File: config.mk
export PLATFORM = ihp-sg13g2
export DESIGN_NAME = vga_timing_gen
export DESIGN_NICKNAME = d
export VERILOG_FILES = /design/src/rtl/vga_pkg.sv /design/src/rtl/vga_axis_timer.sv /design/src/rtl/vga_timing_gen.sv
export SDC_FILE = /design/constraint.sdc
export NUM_CORES = 1
export LEC_CHECK = 0
export ABC_AREA = 1
export BUFFER_PORTS_ARGS = -buffer_cell sg13g2_buf_1
export CELL_PAD_IN_SITES_DETAIL_PLACEMENT = 1
export CELL_PAD_IN_SITES_GLOBAL_PLACEMENT = 2
export CORE_MARGIN = 20
export CORE_UTILIZATION = 37
export DETAILED_ROUTE_END_ITERATION = 12
export PLACE_DENSITY_LB_ADDON = 0.1
export SLEW_MARGIN = 20
export SYNTH_ARGS = -nofsm -noshare
export SYNTH_HDL_FRONTEND = slang
export SYNTH_HIERARCHICAL = 1
export SYNTH_SLANG_ARGS = --single-unit
export TNS_END_PERCENT = 30
File: constraint.sdc
create_clock -name clk -period 2.7 [get_ports clk]
set_clock_uncertainty 0.2 [all_clocks]
set_input_delay 0.135 -clock clk [delete_from_list [all_inputs] [get_ports clk]]
set_output_delay 0.135 -clock clk [all_outputs]
set_load 0.005 [all_outputs]
File: src/rtl/vga_pkg.sv
// Shared types and helpers for the VGA raster timing generator: per-axis timing
// description, its total-length helper, and two standard display modes.
package vga_pkg;

  typedef struct packed {
    int unsigned active;
    int unsigned front;
    int unsigned sync;
    int unsigned back;
  } vga_axis_t;

  typedef struct packed {
    vga_axis_t h;
    vga_axis_t v;
  } vga_mode_t;

  function automatic int unsigned axis_total(input vga_axis_t a);
    return a.active + a.front + a.sync + a.back;
  endfunction

  localparam vga_mode_t VGA_640x480_60 = '{
    h: '{active: 640, front: 16, sync: 96, back: 48},
    v: '{active: 480, front: 10, sync: 2,  back: 33}
  };

  localparam vga_mode_t SVGA_800x600_56 = '{
    h: '{active: 800, front: 24, sync: 72, back: 128},
    v: '{active: 600, front: 1,  sync: 2,  back: 22}
  };

endpackage

File: src/rtl/vga_axis_timer.sv
// One raster axis: wrapping position counter plus decodes of the position it
// will hold after this cycle's step, so the caller can register aligned outputs.
module vga_axis_timer
  import vga_pkg::*;
#(
  parameter vga_axis_t AX  = SVGA_800x600_56.h,
  parameter logic      POL = 1'b1,
  parameter int        CW  = 11
) (
  input  logic          clk,
  input  logic          reset,
  input  logic          i_step,
  output logic [CW-1:0] o_cnt,
  output logic [CW-1:0] o_nxt,
  output logic          o_wrap,
  output logic          o_active,
  output logic          o_sync,
  output logic          o_sync_first
);

  localparam int unsigned TOTAL = axis_total(AX);
  localparam int unsigned SS    = AX.active + AX.front;
  localparam int unsigned SE    = SS + AX.sync;
  localparam logic [CW-1:0] LAST = CW'(TOTAL - 1);

  if (TOTAL > (64'd1 << CW)) begin : g_size_err
    $error("vga_axis_timer: axis total exceeds counter width");
  end

  logic [CW-1:0] r_cnt;
  logic          w_last;
  logic [CW-1:0] w_nxt;
  logic [31:0]   w_nxt32;

  assign w_last  = (r_cnt == LAST);
  assign o_wrap  = i_step & w_last;
  assign w_nxt   = !i_step ? r_cnt : (w_last ? '0 : r_cnt + 1'b1);
  assign w_nxt32 = 32'(w_nxt);

  always_ff @(posedge clk) begin
    if (reset) r_cnt <= '0;
    else       r_cnt <= w_nxt;
  end

  assign o_cnt        = r_cnt;
  assign o_nxt        = w_nxt;
  assign o_active     = (w_nxt32 < AX.active);
  // Sync decode already carries the polarity so the top just registers it.
  assign o_sync       = ((w_nxt32 >= SS) && (w_nxt32 < SE)) ? POL : ~POL;
  assign o_sync_first = (w_nxt32 == SS);

endmodule

File: src/rtl/vga_timing_gen.sv
// VGA/SVGA raster timing generator: pixel divider, h/v axis timers, registered
// sync/blank/position/strobe outputs. Optional frame counter: VGA_FRAME_COUNT_EN.
module vga_timing_gen
  import vga_pkg::*;
#(
  parameter int   WIDTH     = 800,
  parameter int   HFRONT    = 24,
  parameter int   HSYNC     = 72,
  parameter int   HBACK     = 128,
  parameter int   HEIGHT    = 600,
  parameter int   VFRONT    = 1,
  parameter int   VSYNC     = 2,
  parameter int   VBACK     = 22,
  parameter logic HSYNC_POL = 1'b1,
  parameter logic VSYNC_POL = 1'b1,
  parameter int   PIX_DIV   = 1,
  parameter int   CW        = 11,
  parameter int   FRAME_W   = 8
) (
  input  logic               clk,
  input  logic               reset,
  input  logic               enable,
  output logic               hsync,
  output logic               vsync,
  output logic               hblank,
  output logic               vblank,
  output logic               blank,
  output logic [CW-1:0]      x_pos,
  output logic [CW-1:0]      y_pos,
  output logic               pix_stb,
  output logic               next_row,
  output logic               next_frame,
  output logic               vsync_pulse,
  output logic [FRAME_W-1:0] frame_count
);

  localparam vga_axis_t H_AX = '{active: WIDTH,  front: HFRONT, sync: HSYNC, back: HBACK};
  localparam vga_axis_t V_AX = '{active: HEIGHT, front: VFRONT, sync: VSYNC, back: VBACK};
  localparam int DW = (PIX_DIV > 1) ? $clog2(PIX_DIV) : 1;

  if (PIX_DIV < 1) begin : g_div_err
    $error("vga_timing_gen: PIX_DIV must be at least 1");
  end

  logic          w_adv;
  logic [CW-1:0] w_h_cnt, w_h_nxt, w_v_cnt, w_v_nxt;
  logic          w_h_wrap, w_h_act, w_h_sync, w_h_sync_first;
  logic          w_v_wrap, w_v_act, w_v_sync, w_v_sync_first;
  logic          w_h_zero, w_frame_start;

  if (PIX_DIV > 1) begin : g_div
    logic [DW-1:0] r_div;
    assign w_adv = enable && (r_div == DW'(PIX_DIV - 1));
    always_ff @(posedge clk) begin
      if (reset)       r_div <= '0;
      else if (w_adv)  r_div <= '0;
      else if (enable) r_div <= r_div + 1'b1;
    end
  end else begin : g_nodiv
    assign w_adv = enable;
  end

  vga_axis_timer #(.AX(H_AX), .POL(HSYNC_POL), .CW(CW)) u_h (
    .clk(clk), .reset(reset), .i_step(w_adv),
    .o_cnt(w_h_cnt), .o_nxt(w_h_nxt), .o_wrap(w_h_wrap),
    .o_active(w_h_act), .o_sync(w_h_sync), .o_sync_first(w_h_sync_first)
  );

  vga_axis_timer #(.AX(V_AX), .POL(VSYNC_POL), .CW(CW)) u_v (
    .clk(clk), .reset(reset), .i_step(w_h_wrap),
    .o_cnt(w_v_cnt), .o_nxt(w_v_nxt), .o_wrap(w_v_wrap),
    .o_active(w_v_act), .o_sync(w_v_sync), .o_sync_first(w_v_sync_first)
  );

  assign w_h_zero      = (w_h_nxt == '0);
  assign w_frame_start = w_h_zero && (w_v_nxt == '0);

  // Strobes are gated by adv so they fall to 0 on any non-advancing cycle;
  // levels and positions only load on adv, so a pause freezes them.
  always_ff @(posedge clk) begin
    if (reset) begin
      hsync       <= ~HSYNC_POL;
      vsync       <= ~VSYNC_POL;
      hblank      <= 1'b1;
      vblank      <= 1'b1;
      blank       <= 1'b1;
      x_pos       <= '0;
      y_pos       <= '0;
      pix_stb     <= 1'b0;
      next_row    <= 1'b0;
      next_frame  <= 1'b0;
      vsync_pulse <= 1'b0;
    end else begin
      pix_stb     <= w_adv;
      next_row    <= w_adv & w_h_zero;
      next_frame  <= w_adv & w_frame_start;
      vsync_pulse <= w_adv & w_h_zero & w_v_sync_first;
      if (w_adv) begin
        hsync  <= w_h_sync;
        vsync  <= w_v_sync;
        hblank <= ~w_h_act;
        vblank <= ~w_v_act;
        blank  <= ~(w_h_act & w_v_act);
        x_pos  <= (w_h_act & w_v_act) ? w_h_nxt : '0;
        y_pos  <= w_v_act ? w_v_nxt : '0;
      end
    end
  end

`ifdef VGA_FRAME_COUNT_EN
  logic [FRAME_W-1:0] r_frame;
  always_ff @(posedge clk) begin
    if (reset)                      r_frame <= '0;
    else if (w_adv & w_frame_start) r_frame <= r_frame + 1'b1;
  end
  assign frame_count = r_frame;
`else
  assign frame_count = '0;
`endif

  logic w_unused;
  assign w_unused = ^{w_h_cnt, w_v_cnt, w_v_wrap, w_h_sync_first};

endmodule

* After elaboration in Yosys (flattened, before gate mapping)
Index checks and enable logic that the tools add are counted.
Storage, ports and cells: register bits 53, output and inout bits 39, word-level logic and storage cells 45
Cells by class: add/sub/neg operators 2, order comparisons 6, equality and inequality tests 3, mux-type cells 8, bitwise logic cells 8, reductions and logical operators 5
Operator list (count):
- $mux W11 | 6
- $lt A11 B10 Y1 const B | 4
- $eq A11 B10 Y1 const B | 3
- $add A11 B1 Y11 const B | 2
- $ge A11 B10 Y1 const B | 2
- $logic_not A11 Y1 | 2
- $and A1 B1 Y1 | 5
- $logic_and A1 B1 Y1 | 3
- $not A1 Y1 | 3
- $mux W1 | 2

* Depth between registers and ports, before layout
Gate-level depths: netlist (run 1).
depth after elaboration 6, gate-level depth with buffers 20, gate-level depth less buffers 19

* By module
Netlist (run 1), hierarchy kept.
Modules (own cells, without submodules):
- vga_timing_gen | instances 1, cells each 149, area each 2605.0 um^2, seq. area each 1518.7 um^2
- vga_axis_timer at u_v | instances 1, cells each 102, area each 1308.1 um^2, seq. area each 538.9 um^2
- vga_axis_timer at u_h | instances 1, cells each 82, area each 1095.9 um^2, seq. area each 538.9 um^2

* Worst setup path before layout (run 1)
No wires, ideal clock.
kind reg2reg, start point register u_h.r_cnt[0] (netlist: u_h/o_cnt[0]), end point register y_pos[2], library setup time 0.122 ns, data arrival time 2.090 ns, data required time 2.378 ns, setup slack 0.288 ns, stages on the path, launching flop included 19, period minus slack after synthesis 2.412 ns, cells stage by stage dfrbpq_1 > nand2_2 > nor3_2 > nand3_1 > nor2b_2 > nand4_1 > nor2_1 > nand3_1 > nor3_2 > nand4_1 > inv_1 > nand3_1 > xnor2_1 > a21oi_1 > nand2_2 > inv_2 > buf_8 > a22oi_1 > nor2_1
On the way: word-level cells in the longest chain between the ends 5
Ends and longest elaborated chain:
- start, declared | line vga_axis_timer.sv:30 | logic [CW-1:0] r_cnt;
- start signal, assigned | line vga_axis_timer.sv:42 | else r_cnt <= w_nxt;
- $eq A11 B10 Y1 | line vga_axis_timer.sv:35 | assign w_last = (r_cnt == LAST);
- $and A1 B1 Y1 | line vga_axis_timer.sv:36 | assign o_wrap = i_step & w_last;
- via w_h_wrap | line vga_timing_gen.sv:47 | logic w_h_wrap, w_h_act, w_h_sync, w_h_sync_first;
- $mux W11 | line vga_axis_timer.sv:37 | assign w_nxt = !i_step ? r_cnt : (w_last ? '0 : r_cnt + 1'b1);
- via w_v_nxt[10] | line vga_timing_gen.sv:46 | logic [CW-1:0] w_h_cnt, w_h_nxt, w_v_cnt, w_v_nxt;
- $lt A11 B10 Y1 | line vga_axis_timer.sv:47 | assign o_active = (w_nxt32 < AX.active);
- via w_v_act | line vga_timing_gen.sv:48 | logic w_v_wrap, w_v_act, w_v_sync, w_v_sync_first;
- $mux W11 | line vga_timing_gen.sv:105 | y_pos <= w_v_act ? w_v_nxt : '0;
- end signal, assigned | line vga_timing_gen.sv:105
- end, declared | line vga_timing_gen.sv:29 | output logic [CW-1:0] y_pos,
The timed path passes the listed nets, and every way through them passes these cells. A chain may end at the register's enable or synchronous reset.

* Worst setup path in the final report (run 1)
start point register u_h.r_cnt[0] (netlist: u_h/o_cnt[0]), end point register next_frame
On the way: word-level cells in the longest chain between the ends 6
Ends and longest elaborated chain:
- $eq A11 B10 Y1 | line vga_axis_timer.sv:35
- $and A1 B1 Y1 | line vga_axis_timer.sv:36
- via w_h_wrap | line vga_timing_gen.sv:47
- $mux W11 | line vga_axis_timer.sv:37
- via w_v_nxt[5] | line vga_timing_gen.sv:46
- $logic_not A11 Y1 | line vga_timing_gen.sv:76 | assign w_frame_start = w_h_zero && (w_v_nxt == '0);
- $logic_and A1 B1 Y1 | line vga_timing_gen.sv:76
- $and A1 B1 Y1 | line vga_timing_gen.sv:96 | next_frame <= w_adv & w_frame_start;
- end signal, assigned | line vga_timing_gen.sv:96
- end, declared | line vga_timing_gen.sv:32 | output logic next_frame,
The timed path passes the listed nets, and every way through them passes these cells.

==> impl_results.md, run 1 <==
- Status: complete, no violations
- Post-detailed-placement cell area: roughly 0.0056 sq mm
- Starting Density: between 30% and 40%
- Aggregate global routing overflow: 0
- Path class of the lowest-slack min-delay path: input pin to register
- Largest stage delay on the critical path: between 0.2 and 0.25 ns
- Clock Path Buffers: 2
- Number of iterations in the first detailed-routing pass: 6
- Crit path buffers/inverters: 10
- Area of the die: ~0.024 sq mm
- Number of placement rows: 29
- Via count of the first global-routing pass: between 2000 and 3000
- Worst hold slack: ~0.092 ns
- Detail Route Antenna Nets: 0
- Well-tap cell count: 0
- Leakage: between 300 and 400 nW
- Ys Warns: 5
- Ratio of cells with drive above 1 in the final layout: about 11%
- Post-synthesis cell area: approximately 0.005 sq mm
- Top Ports: 42
- Core region area: around 0.013 sq mm
- Post-route cell area: 0.00606 sq mm
- Count of cells along the worst register-to-register path: 24
- Kind of cell adding the most delay to the critical path: simple AND/OR/NAND/NOR gates
- Library cell appearing most often on the critical path: buf_1
- Aggregate routed wire length: around 10000 microns
- PwrDens: roughly 240 mW/mm^2
- Final WS setup: between 0.15 and 0.2 ns
- Level count of the clock H-tree: 3
- Aggregate negative setup slack: 0 ns
- Measured slew at the worst slew-check pin: around 0.24 ns
- Worst setup slack for register-to-register paths: roughly 0.18 ns
- Required arrival time at the worst endpoint: about 2.6 ns
- Cell with the largest stage delay on the worst path: dfrbpq_2
- CTS Root Buffer Type: buf_4
- Total inserted antenna cells: 0
- Post-Synthesis Cells: 329
- Endpoint type of the worst setup path: register
- Max-fanout violation count: 0
- Clock tree from TritonCTS: done
- Min Clock Period, post-route: between 2 and 3 ns
- Final routed wire length divided by cell count: around 22 microns
- I/O Buffers: 33
- Die extent in x: between 150 and 200 microns
- Avg Synthesized Cell Area: 15.1 sq um
- Worst r2r src: u_h/o_cnt[0]$_SDFF_PP0_
- CTS clk-pin slew, worst paths: 0.06 ns
- Start point of the worst min-delay path: enable
- Chip height: roughly 160 microns
- Number of filler instances in the final layout: about 940
- Startpoint class of the critical path: register
- Worst Path Max Fanout: 4
- Maximum resistive drop on vdd: ~4500 uV
- Hold violation count in the final report: 0
- Arrival time worst endpoint: 2.43 ns
- Vias: about 2300
- Peak Freq: between 300 and 400 MHz
- Post-detailed-route via-to-cell ratio: slightly below 5
- Worst setup slack after placement: -0.0801 ns
- Depth of the worst hold-timing path: 7
- Most common cell after layout, fill and taps aside: buf_1
- Global placement routability congestion: approximately 0.50
- DRC: 0
- Cells along the critical path: nand2_2 -> nor3_2 -> nand3_1 -> nor2b_2 -> nand4_1 -> nor2_2 -> inv_2 -> nor3_2 -> nand3_1 -> buf_1 -> buf_1 -> buf_1 -> buf_1 -> buf_1 -> buf_1 -> buf_1 -> buf_1 -> buf_1 -> and3_2 -> nor2_2 -> nand2_1 -> nor2_1 -> nand2_1 -> nor2_2
- Number of buffers created by CTS: 9
- Commonest cells after routing, fill and taps aside: 82 x buf_1, 53 x tiehi, 52 x dfrbpq_1
- Antenna violations before repair: 0
- Global-route wire length before repair: roughly 16000 microns
- Initial DRC count: 62
- TritonCTS sink count: 53
- Maximum capacitance violations: 0
- Final slew viol count: 0
- Worst-case headroom to the max-slew limit: ~90%
- Worst setup path startpoint: u_h/o_cnt[0]$_SDFF_PP0_
- Worst Setup Path Type: register to register
- Area growth syn-to-layout: 21.8%
- Power consumption: ~1.4 mW
- Pin count of the biggest net entering global routing: 9
- Number of setup violations in the final report: 0
- Source-to-sink clock delay at the later pin of the worst-skew pair: 0.24 ns
- Share of the cycle needed by the critical path after routing: 93.2%
- Half-perimeter wire length after placement: roughly 7700 microns
- Final layout net count: approximately 470
- WP depth: 24
- Aggregate global-route resource usage: around 5.9%
[sequential cells by signal, indices dropped and copies added, names as in the netlist]
register and flops:
hblank 1, x_pos 11, hsync 1, blank 1, next_frame 1, pix_stb 1, vsync_pulse 1, vsync 1
u_h/o_cnt 11, y_pos 11, u_v/o_cnt 11, next_row 1, vblank 1
[final cells by class]
class | instances | area (sq um) | share of cell area, %
multi-input combinational | 211 | 1930 | 31.9
clock buffer | 9 | 131 | 2.16
sequential | 53 | 2600 | 42.9
clock inverter | 3 | 16.3 | 0.269
timing repair buffer | 89 | 684 | 11.3
inverter | 44 | 256 | 4.22
tie | 61 | 443 | 7.30
[metal layers]
metal   vias to the layer above  global-route usage [%]  routed length [microns]
Metal1                     1288                       -                        -
Metal2                     1005                    13.3                     4970
Metal3                       25                    10.6                     5030
Metal4                        0                       0                      108
Metal5                        -                       0                        0
[repair_timing]
action,in CTS,in global routing
setup endpoints to repair,11,25
setup buffers,13,22
gates resized for setup,3,9
hold buffers,2,0
pin swaps,2,12
hold endpoints to repair,3,0
[tightest hold or removal path, stage by stage]
cell	delay, ns
buf_1	0.07
nand2_2	0.04
nor3_2	0.04
inv_1	0.05
nand2_1	0.05
nand2_1	0.07
nor2_1	0.04
[power breakdown]
part	switching [mW]	internal (mW)
clock	0.178	0.127
sequential	0.00371	1.07
combinational	0.0450	0.0219
[per-stage QoR]
step	util, %	instances
6_report	47.8	470
3_3_place_gp	44.1	423
3_5_place_dp	44.1	423
5_1_grt	47.8	470
4_1_cts	46.4	450
2_1_floorplan	-	386
[path summary, 6_finish.rpt]
path                              to
min reg2reg      hblank$_SDFFE_PP1P_
max            next_frame$_SDFF_PP0_
min          u_h/o_cnt[3]$_SDFF_PP0_
max reg2reg    next_frame$_SDFF_PP0_
Note: power is estimated with default switching activity, not from simulation.
==> run 2: changes to the inputs <==
--- a/config.mk
+++ b/config.mk
@@ -9,9 +9,10 @@
 export BUFFER_PORTS_ARGS = -buffer_cell sg13g2_buf_1
 export CELL_PAD_IN_SITES_DETAIL_PLACEMENT = 1
 export CELL_PAD_IN_SITES_GLOBAL_PLACEMENT = 2
-export CORE_MARGIN = 20
+export CORE_MARGIN = 24
 export CORE_UTILIZATION = 37
 export DETAILED_ROUTE_END_ITERATION = 12
+export GPL_ROUTABILITY_DRIVEN = 0
 export PLACE_DENSITY_LB_ADDON = 0.1
 export SLEW_MARGIN = 20
 export SYNTH_ARGS = -nofsm -noshare
==> run 2 against run 1 <==
Largest power group unchanged. Fmax decreased by 1.0%. Global-route usage shrank 0.58 points. Design area up 0.36%. Clock power fell by 2%. Highest routed layer unchanged. Sequential power barely moved. Register-to-register slack lost 0.03 ns. First-iteration DRC count up 50%. Cell count is 0.85% lower. Total power decreased by 0.32%.
==> impl_results.md, run 2 (synthesis gave the netlist of run 1 again) <==
- Number of iterations in the first detailed-routing pass: 4 (-2)
- Maximum capacitance violations: 0 (unchanged)
- Starting Density: 37.9% (-1.3 points)
- Worst hold slack: 0.101 ns (+0.00948 ns)
- I/O Buffers: 33 (unchanged)
- Antenna violations before repair: 0 (unchanged)
- DRC: 0 (unchanged)
- Final routed wire length divided by cell count: 22.1 microns (+2.6%)
- Arrival time worst endpoint: 2.45 ns (+0.02 ns)
- Level count of the clock H-tree: 3 (unchanged)
- RSZ-0062 raised after global routing: true
- Area growth syn-to-layout: 22.2%
- Power consumption: 1.44 mW (-0.32%)
- Number of buffers created by CTS: 9 (unchanged)
- Area of the die: 0.0269 sq mm (+11%)
- Number of placement rows: 30 (+3.4%)
- Path class of the lowest-slack min-delay path: input pin to register
- Post-detailed-route via-to-cell ratio: 5.09 (+3.1%)
- Metal2 wire length: 5180 microns (+4.2%)
- Final layout net count: 468 (-0.85%)
- Number of setup violations in the final report: 0 (unchanged)
- PwrDens: 237 mW/mm^2 (-0.67%)
- Max-fanout violation count: 0 (unchanged)
- Source-to-sink clock delay at the later pin of the worst-skew pair: 0.23 ns (about the same)
- Worst Setup Path Type: register to register
- Core region area: 0.0131 sq mm (+3.4%)
- Worst Path Max Fanout: 4 (unchanged)
- Worst r2r src: u_h/o_cnt[0]$_SDFF_PP0_
- Required arrival time at the worst endpoint: 2.61 ns (about the same)
- Global-route wire length before repair: 16100 microns (about the same)
- Number of filler instances in the final layout: 955 (+1.8%)
- Maximum resistive drop on vdd: 3870 uV (-14%)
- Hold violation count in the final report: 0 (unchanged)
- Well-tap cell count: 0 (unchanged)
- Final WS setup: 0.157 ns (-0.0262 ns)
- Worst setup path startpoint: u_h/o_cnt[0]$_SDFF_PP0_
- Min Clock Period, post-route: 2.54 ns (+0.0262 ns)
- CTS clk-pin slew, worst paths: 0.05 ns (about the same)
- Endpoint type of the worst setup path: register
- Top Ports: 42 (unchanged)
- Start point of the worst min-delay path: enable
- Worst setup slack after placement: -0.146 ns (-0.0656 ns)
- Post-detailed-placement cell area: 0.00561 sq mm (+0.29%)
- Vias: 2370 (+2.2%)
- Aggregate routed wire length: 10300 microns (+1.8%)
- Worst setup slack for register-to-register paths: 0.16 ns (-0.03 ns)
- Total inserted antenna cells: 0 (unchanged)
- Clock Path Buffers: 2 (unchanged)
- Pin count of the biggest net entering global routing: 9 (unchanged)
- Ratio of cells with drive above 1 in the final layout: 12.7% (+1.6 points)
- Via count of the first global-routing pass: 2573 (+0.86%)
- CTS Root Buffer Type: buf_4
- Post-route cell area: 0.00608 sq mm (+0.36%)
- Measured slew at the worst slew-check pin: 0.270 ns (+0.0309 ns)
- Final slew viol count: 0 (unchanged)
- Routed length on Metal3: 5040 microns (about the same)
- Count of cells along the worst register-to-register path: 21 (-13%)
- Metal4 wirelength from detailed routing: 74 microns (-31%)
- Share of the cycle needed by the critical path after routing: 94.2% (+0.97 points)
- Die extent in x: 164 microns (+5.1%)
- Post-layout util: 46.4% (-1.4 points)
- Clock tree from TritonCTS: done
- TritonCTS sink count: 53 (unchanged)
- Peak Freq: 393 MHz (-1.0%)
- Worst-case headroom to the max-slew limit: 89.2% (-1.2 points)
- Depth of the worst hold-timing path: 6 (-1)
- Startpoint class of the critical path: register
- Half-perimeter wire length after placement: 7930 microns (+3.2%)
- Initial DRC count: 93 (+50%)
- Aggregate global routing overflow: 0 (unchanged)
- Leakage: 419 nW (+8.3%)
- Chip height: 164 microns (+5.1%)
- Commonest cells after routing, fill and taps aside: 77 x buf_1, 53 x tiehi, 51 x dfrbpq_1
- Aggregate global-route resource usage: 5.33% (-0.58 points)
- Status: complete, no violations
- Detail Route Antenna Nets: 0 (unchanged)
- Most common cell after layout, fill and taps aside: buf_1
==> run 2: repair_timing <==
item	CTS	global route
setup buffers	6	21
setup endpoints to repair	19	27
endpoints found under the hold margin	4	0
gates resized for setup	4	17
hold buffers	2	0
pin swaps	3	15
==> run 2: final cells by class <==
cell class              count  area (sq um)  area share (%)
clock buffers               9           131            2.15
clock inverters             3          16.3           0.268
inverters                  44           261            4.29
multi-input cells         211          1950            32.1
flip-flops and latches     53          2600            42.7
tie cells                  61           443            7.28
repair buffers             85           680            11.2
==> run 2: worst max-delay path, stage by stage (launching register included) <==
cell	delay, ns
dfrbpq_2	0.21
nand2_2	0.06
nor3_2	0.10
nand3_1	0.14
nor2b_2	0.10
nand4_1	0.16
nor2_2	0.10
buf_1	0.11
inv_2	0.06
nor3_2	0.11
nand3_1	0.12
buf_4	0.11
buf_1	0.06
buf_1	0.07
nand4_1	0.07
nand3_1	0.12
a21oi_2	0.13
nand2_2	0.10
inv_4	0.05
buf_1	0.09
a22oi_1	0.08
nor2_1	0.07
==> run 2: through the flow <==
stage,setup TNS (ns),std cells
floorplan,0,386
global placement,-0.807,425
detailed placement,-1.25,425
CTS,0,445
global route,-0.765,466
finish,0,466
==> run 2: metal layers <==
layer | vias up | share of wire, % | global-route usage [%]
Metal5 | - | 0 | 0
Metal4 | 0 | 0.72 | 0
Metal3 | 17 | 49 | 9.46
Metal2 | 1072 | 50 | 12.1
Metal1 | 1281 | - | -
==> run 2: power by group <==
part,total (mW),internal [mW],switching (mW)
sequential,1.07,1.07,0.00372
clock,0.299,0.127,0.172
combinational,0.0678,0.0228,0.0449
total,1.44,1.22,0.221
==> run 2: final timing paths <==
kind	to
worst min-delay path	u_h/o_cnt[2]$_SDFF_PP0_
worst max-delay path	x_pos[10]$_SDFFE_PP0P_
worst max register to register	x_pos[10]$_SDFFE_PP0P_
worst min register to register	hblank$_SDFFE_PP1P_
==> run 3: changes to the inputs <==
--- a/config.mk
+++ b/config.mk
@@ -10,13 +10,12 @@
 export CELL_PAD_IN_SITES_DETAIL_PLACEMENT = 1
 export CELL_PAD_IN_SITES_GLOBAL_PLACEMENT = 2
 export CORE_MARGIN = 24
-export CORE_UTILIZATION = 37
+export CORE_UTILIZATION = 36
 export DETAILED_ROUTE_END_ITERATION = 12
 export GPL_ROUTABILITY_DRIVEN = 0
 export PLACE_DENSITY_LB_ADDON = 0.1
 export SLEW_MARGIN = 20
 export SYNTH_ARGS = -nofsm -noshare
 export SYNTH_HDL_FRONTEND = slang
-export SYNTH_HIERARCHICAL = 1
 export SYNTH_SLANG_ARGS = --single-unit
 export TNS_END_PERCENT = 30
==> run 3 against run 2 <==
Die area shrank 2.8%. Combinational power fell by 26%. Routed wire length down 4.2%. Sequential share of layout area increased by 1.6 points. Flip-flop and latch count shrank 2. Cell count decreased by 8.2%. Global-route usage is 0.15 points lower.
==> impl_results.md, run 3 <==
- Antenna violations before repair: 0 (unchanged)
- Commonest cells after routing, fill and taps aside: 63 x buf_1, 51 x tiehi, 50 x dfrbpq_1
- Worst Setup Path Type: register to register
- Post-Synthesis Cells: 307 (-6.7%)
- Final WS setup: 0.115 ns (-0.0426 ns)
- Aggregate negative setup slack: 0 ns (unchanged)
- Fraction of the yosys area taken by sequential cells: 53.7%
- Ys Warns: 1 (-4)
- Kind of cell adding the most delay to the critical path: simple AND/OR/NAND/NOR gates
- Cells along the critical path: nand2_2 -> nor3_2 -> nand4_1 -> nor3_2 -> nand4_1 -> buf_1 -> nor3_2 -> nand4_1 -> buf_2 -> nor2_1 -> nand3_1 -> nand2_1 -> inv_1 -> nor2b_2 -> nand3_1 -> buf_4 -> buf_4 -> nand2_1 -> nand2_1
- Arrival time worst endpoint: 2.50 ns (+0.05 ns)
- TritonCTS sink count: 51 (-3.8%)
- Most area-consuming cells after synthesis: dfrbpq_1 54%, a21oi_1 6.6%, nor2_1 6.4%, nand2_1 5.9%, nand3_1 4.3%
- Well-tap cell count: 0 (unchanged)
- Min Clock Period, post-route: 2.59 ns (+0.0426 ns)
- Worst Path Max Fanout: 7 (+3)
- WP depth: 19 (-9.5%)
- Cell with the most instances after synthesis: dfrbpq_1
- Maximum resistive drop on vdd: 2880 uV (-26%)
- Cell with the largest stage delay on the worst path: nand4_1
- Path class of the lowest-slack min-delay path: input pin to register
- Total inserted antenna cells: 0 (unchanged)
- Share of the synthesized area in the top cell type: approximately 54%
- Half-perimeter wire length after placement: 7600 microns (-4.2%)
- Predominant post-synthesis flop cell: dfrbpq_1
- Via count of the first global-routing pass: 2416 (-6.1%)
- Flop and latch count out of synthesis: around 50
- Detail Route Antenna Nets: 0 (unchanged)
- Startpoint class of the critical path: register
- Largest stage delay on the critical path: 0.21 ns (about the same)
- Crit path buffers/inverters: 5 (-2)
- Top Ports: 42 (unchanged)
- Count of cells along the worst register-to-register path: 19 (-9.5%)
- Core region area: 0.0124 sq mm (-5.3%)
- Vias: 2204 (-7.0%)
- Measured slew at the worst slew-check pin: 0.213 ns (-0.0567 ns)
- Clock tree from TritonCTS: done
- Final routed wire length divided by cell count: 23.0 microns (+4.3%)
- Initial DRC count: 85 (-8.6%)
- Pin count of the biggest net entering global routing: 9 (unchanged)
- Hold violation count in the final report: 0 (unchanged)
- Worst hold slack: 0.0301 ns (-0.0714 ns)
- Post-synthesis cell type count: 30
- Most common cell after layout, fill and taps aside: buf_1
- Peak Freq: 387 MHz (-1.6%)
- Source-to-sink clock delay at the later pin of the worst-skew pair: 0.23 ns (about the same)
- CTS Root Buffer Type: buf_4
- Aggregate routed wire length: 9860 microns (-4.2%)
- Number of buffers created by CTS: 9 (unchanged)
- Total instance count after detailed placement: 397 (-6.6%)
- Die extent in x: 162 microns (-1.4%)
- Area growth syn-to-layout: 21.2%
- Endpoint type of the worst setup path: register
- CTS clk-pin slew, worst paths: 0.05 ns (about the same)
- Starting Density: 37.5% (-0.46 points)
- Aggregate global-route resource usage: 5.18% (-0.15 points)
- PwrDens: 245 mW/mm^2 (+3.7%)
- Maximum capacitance violations: 0 (unchanged)
- Number of iterations in the first detailed-routing pass: 4 (unchanged)
- Post-route non-filler standard cell count: 428 (-8.2%)
- Most instantiated cells after synthesis: 51 x dfrbpq_1, 41 x nor2_1, 38 x nand2_1
- Power consumption: 1.38 mW (-3.9%)
- Required arrival time at the worst endpoint: 2.62 ns (about the same)
- DRC: 0 (unchanged)
- Final slew viol count: 0 (unchanged)
- Post-detailed-route via-to-cell ratio: 5.15 (+1.3%)
- Area of the die: 0.0261 sq mm (-2.8%)
- Level count of the clock H-tree: 3 (unchanged)
- Post-synthesis cell area: 0.00465 sq mm (-6.5%)
- Leakage: 398 nW (-4.9%)
- Global-route wire length before repair: 15200 microns (-5.6%)
- Clock Path Buffers: 2 (unchanged)
- Avg Synthesized Cell Area: 15.2 sq um (+0.21%)
- Depth of the worst hold-timing path: 5 (-1)
- Final layout net count: 428 (-8.5%)
- Aggregate global routing overflow: 0 (unchanged)
- Ratio of cells with drive above 1 in the final layout: 7.01% (-5.7 points)
- Worst setup slack after placement: -0.0392 ns (+0.106 ns)
- Largest area contributor in the synthesized netlist: dfrbpq_1
- Number of placement rows: 29 (-3.3%)
- I/O Buffers: 31 (-6.1%)
- Max-fanout violation count: 0 (unchanged)
- Number of setup violations in the final report: 0 (unchanged)
- Share of the cycle needed by the critical path after routing: 95.8% (+1.6 points)
- Worst-case headroom to the max-slew limit: 91.5% (+2.3 points)
- Status: complete, no violations
- Chip height: 162 microns (-1.4%)
run 3: logic make-up after synthesis:
family                    share of synthesized area (%)
AOI/OAI and AO/OA                                  10.8
xor gates and xnor gates                           1.56
buffers and inverters                              7.80
DFF                                                53.7
other                                             0.312
and+or+nand+nor                                    25.8
run 3: routing by layer:
metal	up-vias	part of all wire, %	routed length, microns	track usage [%]
Metal3	11	48	4730	9.18
Metal5	-	0.38	37	0
Metal4	2	0.62	61	0
Metal1	1213	-	-	-
Metal2	978	51	5020	11.8
run 3: report_power, final:
group          switching [mW]  internal [mW]
clock network           0.173          0.129
registers             0.00389           1.03
logic                  0.0356         0.0147
run 3: area by class of cell:
cell class	count	area, sq um
Sequential cell	51	2500
Fill cell	919	6770
Inverter	30	163
Timing Repair Buffer	71	562
Clock buffer	9	131
Tie cell	61	443
Clock inverter	5	27.2
Multi-Input combinational cell	201	1820
run 3: path summary, 6_finish.rpt:
| check | startpoint | to | slack (ns) |
|---|---|---|---|
| setup / recovery | u_h.o_cnt[0]$_SDFF_PP0_ | blank$_SDFFE_PP1P_ | 0.11 |
| hold / removal | enable | u_h.o_cnt[2]$_SDFF_PP0_ | 0.03 |
| setup reg to reg | u_h.o_cnt[0]$_SDFF_PP0_ | blank$_SDFFE_PP1P_ | 0.11 |
| hold reg to reg | y_pos[9]$_SDFFE_PP0P_ | y_pos[9]$_SDFFE_PP0P_ | 0.11 |
run 3: worst min-delay path: cells and delay by family:
family | cells | cell delay (ns)
buf+inv | 2 | 0.10
compound gates | 1 | 0.10
simple gates | 2 | 0.09
run 3: per-stage QoR:
stage          cell area (sq um)  util (%)
3_3_place_gp                5280      42.5
5_1_grt                     5640      45.4
6_report                    5640      45.4
4_1_cts                     5510      44.4
3_5_place_dp                5280      42.5
2_1_floorplan               5080         -
run 3: repair_timing:
action	in CTS	in global routing
hold buffers	3	0
setup buffers	2	12
hold endpoints to repair	3	0
gates resized for setup	1	12
endpoints found under the setup margin	8	20
pin swaps	1	11
